### config.mk
export PLATFORM = asap7
export DESIGN_NAME = mem_port_arbiter
export DESIGN_NICKNAME = d
export VERILOG_FILES = /design/src/rtl/mem_port_arbiter.sv
export SDC_FILE = /design/constraint.sdc
export NUM_CORES = 1
export LEC_CHECK = 0
export ABC_AREA = 1
export ABC_CLOCK_PERIOD_IN_PS = 300
export BUFFER_PORTS_ARGS = -buffer_cell BUFx2_ASAP7_75t_R
export CORE_AREA = 1.2 1.2 14.4 17.8
export CORNER = TC
export CTS_BUF_LIST = BUFx16f_ASAP7_75t_R
export CTS_CLUSTER_SIZE = 40
export DETAILED_ROUTE_END_ITERATION = 8
export DIE_AREA = 0 0 15.6 19
export PLACE_DENSITY = 0.79
export REMOVE_ABC_BUFFERS = 1
export SLEW_MARGIN = 15
export SYNTH_ARGS = -nofsm -noshare
export SYNTH_HDL_FRONTEND = slang
export SYNTH_SLANG_ARGS = --single-unit
### constraint.sdc
# times in ps, capacitances in fF
create_clock -name clk -period 300 [get_ports clk]
set_clock_uncertainty 15 [all_clocks]
set_input_delay 60 -clock clk [delete_from_list [all_inputs] [get_ports clk]]
set_output_delay 60 -clock clk [all_outputs]
set_load 2 [all_outputs]
### src/rtl/mem_port_arbiter.sv
// Shares one single-ported memory between instruction fetch and the load/store path, one transaction at a time.
// Optional bus-timeout watchdog is built when ARB_TIMEOUT_EN is defined.
module mem_port_arbiter #(
  parameter int AW          = 32,
  parameter int DW          = 32,
  parameter int STARVE_MAX  = 4,
  parameter int TIMEOUT_CYC = 255
) (
  input  logic          clk,
  input  logic          rst,
  input  logic          if_req,
  input  logic [AW-1:0] if_addr,
  output logic          if_gnt,
  output logic          if_done,
  output logic [DW-1:0] if_rdata,
  output logic          if_err,
  input  logic          dm_req,
  input  logic          dm_we,
  input  logic [AW-1:0] dm_addr,
  input  logic [DW-1:0] dm_wdata,
  output logic          dm_gnt,
  output logic          dm_done,
  output logic [DW-1:0] dm_rdata,
  output logic          dm_err,
  output logic          mem_req,
  output logic          mem_we,
  output logic [AW-1:0] mem_addr,
  output logic [DW-1:0] mem_wdata,
  input  logic          mem_ack,
  input  logic [DW-1:0] mem_rdata
);
  localparam logic [1:0] ST_IDLE    = 2'd0;
  localparam logic [1:0] ST_BUSY_IF = 2'd1;
  localparam logic [1:0] ST_BUSY_DM = 2'd2;
  localparam logic [3:0] STARVE_LIM = 4'(STARVE_MAX);

  if (STARVE_MAX < 1 || STARVE_MAX > 15) begin : g_bad_starve
    $error("STARVE_MAX out of range 1..15");
  end
  if (TIMEOUT_CYC < 1 || TIMEOUT_CYC > 255) begin : g_bad_timeout
    $error("TIMEOUT_CYC out of range 1..255");
  end

  logic [1:0]    state_q, state_d;
  logic [3:0]    starve_q, starve_d;
  logic          mem_req_q, mem_req_d;
  logic          mem_we_q, mem_we_d;
  logic [AW-1:0] mem_addr_q, mem_addr_d;
  logic [DW-1:0] mem_wdata_q, mem_wdata_d;
  logic          if_done_q, if_done_d;
  logic          dm_done_q, dm_done_d;
  logic [DW-1:0] if_rdata_q, if_rdata_d;
  logic [DW-1:0] dm_rdata_q, dm_rdata_d;
  logic          idle;

  assign idle   = (state_q == ST_IDLE);
  assign dm_gnt = idle & dm_req & ~(if_req & (starve_q == STARVE_LIM));
  assign if_gnt = idle & if_req & ~dm_gnt;

`ifdef ARB_TIMEOUT_EN
  localparam logic [7:0] TMO_LIM = 8'(TIMEOUT_CYC);
  logic [7:0] tmo_q, tmo_d;
  logic       if_err_q, if_err_d;
  logic       dm_err_q, dm_err_d;
  logic       tmo_hit;
  assign tmo_hit = ~idle & ~mem_ack & (tmo_q == TMO_LIM);
`endif

  always_comb begin
    state_d     = state_q;
    starve_d    = starve_q;
    mem_req_d   = mem_req_q;
    mem_we_d    = mem_we_q;
    mem_addr_d  = mem_addr_q;
    mem_wdata_d = mem_wdata_q;
    if_rdata_d  = if_rdata_q;
    dm_rdata_d  = dm_rdata_q;
    if_done_d   = 1'b0;
    dm_done_d   = 1'b0;
`ifdef ARB_TIMEOUT_EN
    if_err_d    = 1'b0;
    dm_err_d    = 1'b0;
    tmo_d       = tmo_q;
`endif
    case (state_q)
      ST_IDLE: begin
        if (dm_gnt) begin
          mem_req_d   = 1'b1;
          mem_we_d    = dm_we;
          mem_addr_d  = dm_addr;
          mem_wdata_d = dm_wdata;
          state_d     = ST_BUSY_DM;
          // Count only data grants that actually made fetch wait.
          if (!if_req)                  starve_d = '0;
          else if (starve_q != STARVE_LIM) starve_d = starve_q + 4'd1;
        end else if (if_gnt) begin
          mem_req_d   = 1'b1;
          mem_we_d    = 1'b0;
          mem_addr_d  = if_addr;
          mem_wdata_d = '0;
          state_d     = ST_BUSY_IF;
          starve_d    = '0;
        end else if (!if_req) begin
          starve_d = '0;
        end
`ifdef ARB_TIMEOUT_EN
        tmo_d = '0;
`endif
      end
      ST_BUSY_IF, ST_BUSY_DM: begin
        if (mem_ack) begin
          mem_req_d = 1'b0;
          state_d   = ST_IDLE;
          if (state_q == ST_BUSY_IF) begin
            if_done_d  = 1'b1;
            if_rdata_d = mem_rdata;
          end else begin
            dm_done_d = 1'b1;
            if (!mem_we_q) dm_rdata_d = mem_rdata;
          end
`ifdef ARB_TIMEOUT_EN
        end else if (tmo_hit) begin
          mem_req_d = 1'b0;
          state_d   = ST_IDLE;
          if (state_q == ST_BUSY_IF) begin
            if_done_d  = 1'b1;
            if_err_d   = 1'b1;
            if_rdata_d = '0;
          end else begin
            dm_done_d  = 1'b1;
            dm_err_d   = 1'b1;
            dm_rdata_d = '0;
          end
        end else begin
          tmo_d = tmo_q + 8'd1;
`endif
        end
      end
      default: begin
        state_d   = ST_IDLE;
        mem_req_d = 1'b0;
      end
    endcase
  end

  always_ff @(posedge clk) begin
    if (rst) begin
      state_q     <= ST_IDLE;
      starve_q    <= '0;
      mem_req_q   <= 1'b0;
      mem_we_q    <= 1'b0;
      mem_addr_q  <= '0;
      mem_wdata_q <= '0;
      if_done_q   <= 1'b0;
      dm_done_q   <= 1'b0;
      if_rdata_q  <= '0;
      dm_rdata_q  <= '0;
    end else begin
      state_q     <= state_d;
      starve_q    <= starve_d;
      mem_req_q   <= mem_req_d;
      mem_we_q    <= mem_we_d;
      mem_addr_q  <= mem_addr_d;
      mem_wdata_q <= mem_wdata_d;
      if_done_q   <= if_done_d;
      dm_done_q   <= dm_done_d;
      if_rdata_q  <= if_rdata_d;
      dm_rdata_q  <= dm_rdata_d;
    end
  end

`ifdef ARB_TIMEOUT_EN
  always_ff @(posedge clk) begin
    if (rst) begin
      tmo_q    <= '0;
      if_err_q <= 1'b0;
      dm_err_q <= 1'b0;
    end else begin
      tmo_q    <= tmo_d;
      if_err_q <= if_err_d;
      dm_err_q <= dm_err_d;
    end
  end
  assign if_err = if_err_q;
  assign dm_err = dm_err_q;
`else
  assign if_err = 1'b0;
  assign dm_err = 1'b0;
`endif

  assign mem_req   = mem_req_q;
  assign mem_we    = mem_we_q;
  assign mem_addr  = mem_addr_q;
  assign mem_wdata = mem_wdata_q;
  assign if_done   = if_done_q;
  assign dm_done   = dm_done_q;
  assign if_rdata  = if_rdata_q;
  assign dm_rdata  = dm_rdata_q;
endmodule

==> out/results.txt <==
outcome - complete, but fails checks
failing checks - setup timing
largest net degree at the start of global routing - 66
post-route ant nets - 0
compound-cell area share of the yosys netlist - 19.4%
I/O Buffers - 267
Synth Register Bits - 138
Area Growth Syn to Fin - 32.8%
Lkg Pwr - 115 nW
RSZ-0062 raised after global routing - true
Post-Synthesis Cells - 831
Netlist cell types - 21
R2R Path Start - state_q[1]
routability cong. - 0.549
number of cells after detailed placement - 1188
synthesized area - 99.3 sq um
CTS tree - built
crit path max fanout - 56
Seq/Total Area, Yosys - 40.5%
Synth top area share - 40.5%
Die Width - 15.6 um
DRT Pass-1 Iters - 3
Core Region - 213 sq um
H-tree depth - 4
Die Ht - 19 um
hold wc startpoint - mem_ack
CP required - 322 ps
DRC Markers - 0
Initial Util - 46.7%
Relative slew margins - 47.0%
CTS sink count - 138
final hold vios - 0
CTS root buf - BUFx16f
max cap viols - 0
Synth Warn # - 1
XOR/XNOR share of the synthesized area - 0.323%
fin. max-slew vios - 0
beginning of the critical path - state_q[1]
vias in the first global route - 7193
Clock transition at path regs - 12 ps
post-synthesis simple-gate area fraction - 26.8%
first-pass GRT wire length - 3460 um
Vias - 7363
dpl ws - 14.3 ps
Final Core Density - 62.1%
fin crit share - 104%
r2r setup slk - -11 ps
final WL - 2170 um
Nets - 1227
Cell Rows - 60
fmax - 3220 MHz
clock buffer count from CTS - 17
critical path launch point type - flop
full die area - 296 sq um
largest family of logic cells by synthesized area - simple AND/OR/NAND/NOR gates
Synth area leader - DFFHQNx1
reg2reg end - mem_addr[10]
CP endpoint kind - flop
Synth area leaders - DFFHQNx1 41%, NOR2x1 11%, NAND2x1 11%
Mean Syn Cell Area - 0.120 sq um
Worst Tran Pin Value - 169 ps
worst skew pair latency - 60 ps
type of the worst setup path - flop to flop
dpl hpwl - 1630 um
DR vias/cell - 6.01
I/O pin total - 270
antenna cells - 0
crit path capture - mem_addr[10]
total gr overflow - 0
setup ws final - -10.8 ps
pwr/cell area - 12900 nW/um^2
Max rail drop VDD - 6520 uV
Initial DRC Count - 112
post-synthesis adder-cell area fraction - 0%
Arr. time, crit path - 333 ps
Non-Filler Instances - 1226
WL per Instance - 1.77 um
Tmin final - 311 ps
maximum root-to-sink buffer count - 2
Final setup viols - 11
Hold Crit Class - primary input to flop
Worst Reg-to-Reg Cells - 8
share of cells above drive strength 1 - 35.0%
GR Util All Layers - 8.89%
==> report_power, final <==
| group | switching, mW | internal (mW) | total (mW) |
|---|---|---|---|
| Clock | 0.292 | 0.463 | 0.755 |
| Combinational | 0.195 | 0.130 | 0.326 |
| Sequential | 0.0149 | 0.604 | 0.619 |
==> per-layer routing <==
metal	track usage [%]	wire (um)
M7	0	0
M3	16.8	958
M2	18.3	788
M6	0	0
M5	4.14	162
M4	4.74	260
==> synth_stat cells <==
library cell  instances
AO21x1                3
BUFx2                43
BUFx3                 3
AND3x1                4
AOI21x1              77
NAND2x1             123
AND2x2                1
OAI21x1               2
XOR2x2                2
INVx1               207
BUFx4f                2
OA211x2              32
DFFHQNx1            138
NAND3x1              25
NOR2x2                1
NAND2x2               1
AOI211x1             32
OA21x2                5
NOR2x1              127
TIELOx1               1
INVx2                 2
==> state kept, by name, indices dropped and copies added (netlist names) <==
name	count
starve_q	4
mem_addr	32
if_rdata	32
state_q	2
mem_we	1
mem_wdata	32
dm_rdata	32
mem_req	1
dm_done	1
if_done	1
==> worst min path at each step <==
stage	to	slack, ps	cells past startpoint
3_3_place_gp	mem_req	51	2
6_report	dm_done	10	2
4_1_cts	dm_done	8	2
3_5_place_dp	mem_req	52	2
2_1_floorplan	mem_addr[0]	40	1
5_1_grt	dm_done	7	2
==> repair_timing <==
item	4_1_cts	5_1_grt
resized for setup	4	20
gates cloned	0	0
pin swaps	1	9
hold buffers	0	0
endpoints found under the hold margin	0	0
endpoints found under the setup margin	2	23
setup buffers	4	2
==> per-stage QoR <==
step | setup TNS (ps) | hold slack [ps] | cell area (sq um) | power [mW]
final | -68.1 | 9.88 | 132 | 1.70
after global routing | -343 | 7.23 | 132 | 1.74
after CTS | -4.46 | 7.59 | 131 | 1.70
after detailed placement | 0 | 52.2 | 121 | 0.948
after global placement | 0 | 51.4 | 121 | 0.946
after floorplan | -29074 | 39.7 | 95.7 | 0.840
==> logic make-up (layout without fill, tap and decap cells) <==
family / Yosys count / count (layout)
other: 1 / 2
flip-flops: 138 / 138
XOR/XNOR: 2 / 2
AND/OR/NAND/NOR: 282 / 282
AO/OA/AOI/OAI: 151 / 151
buffers and inverters: 257 / 531
==> worst max-delay path, cell delays in order (launching register included) <==
cell      delay, ps
DFFHQNx1         61
NAND2x2          21
NOR2x2           15
OAI21x1          20
BUFx3            28
BUFx24           34
NOR2x2           23
NOR2x1           15
AOI21x1          13
==> layout by cell type, fill, tap and decap left out <==
cell          netlist  layout
INVx8               0       1
AOI211x1           32      32
INVx6               0       2
BUFx2              43     264
BUFx16f             0      19
INVx2               2       3
OAI21x1             2       2
INVx1             207     207
AND2x2              1       1
BUFx4               0       1
BUFx6f              0       8
NOR2x1            127     106
BUFx3               3      14
AOI21x1            77      77
NAND2x2             1       1
INVx5               0       3
INVx3               0       1
CKINVDCx6p67        0       4
DFFHQNx1          138     138
BUFx24              0       2
OA21x2              5       5
NAND3x1            25      25
CKINVDCx5p33        0       1
AO21x1              3       3
OA211x2            32      32
TIELOx1             1       2
AND3x1              4       4
BUFx10              0       1
XOR2x2              2       2
NAND2x1           123     123
NOR2x2              1      22
==> cell type report <==
cell class / count / area, sq um
fill: 1075 / 80.7
multi-input combinational: 435 / 47.5
sequential: 138 / 40.2
timing repair buffer: 290 / 22.8
inverter: 209 / 9.17
clock buffer: 19 / 6.09
tap: 120 / 3.50
clock inverter: 13 / 2.54
tie: 2 / 0.0875
No activity file was read; power rests on OpenSTA's default activity.
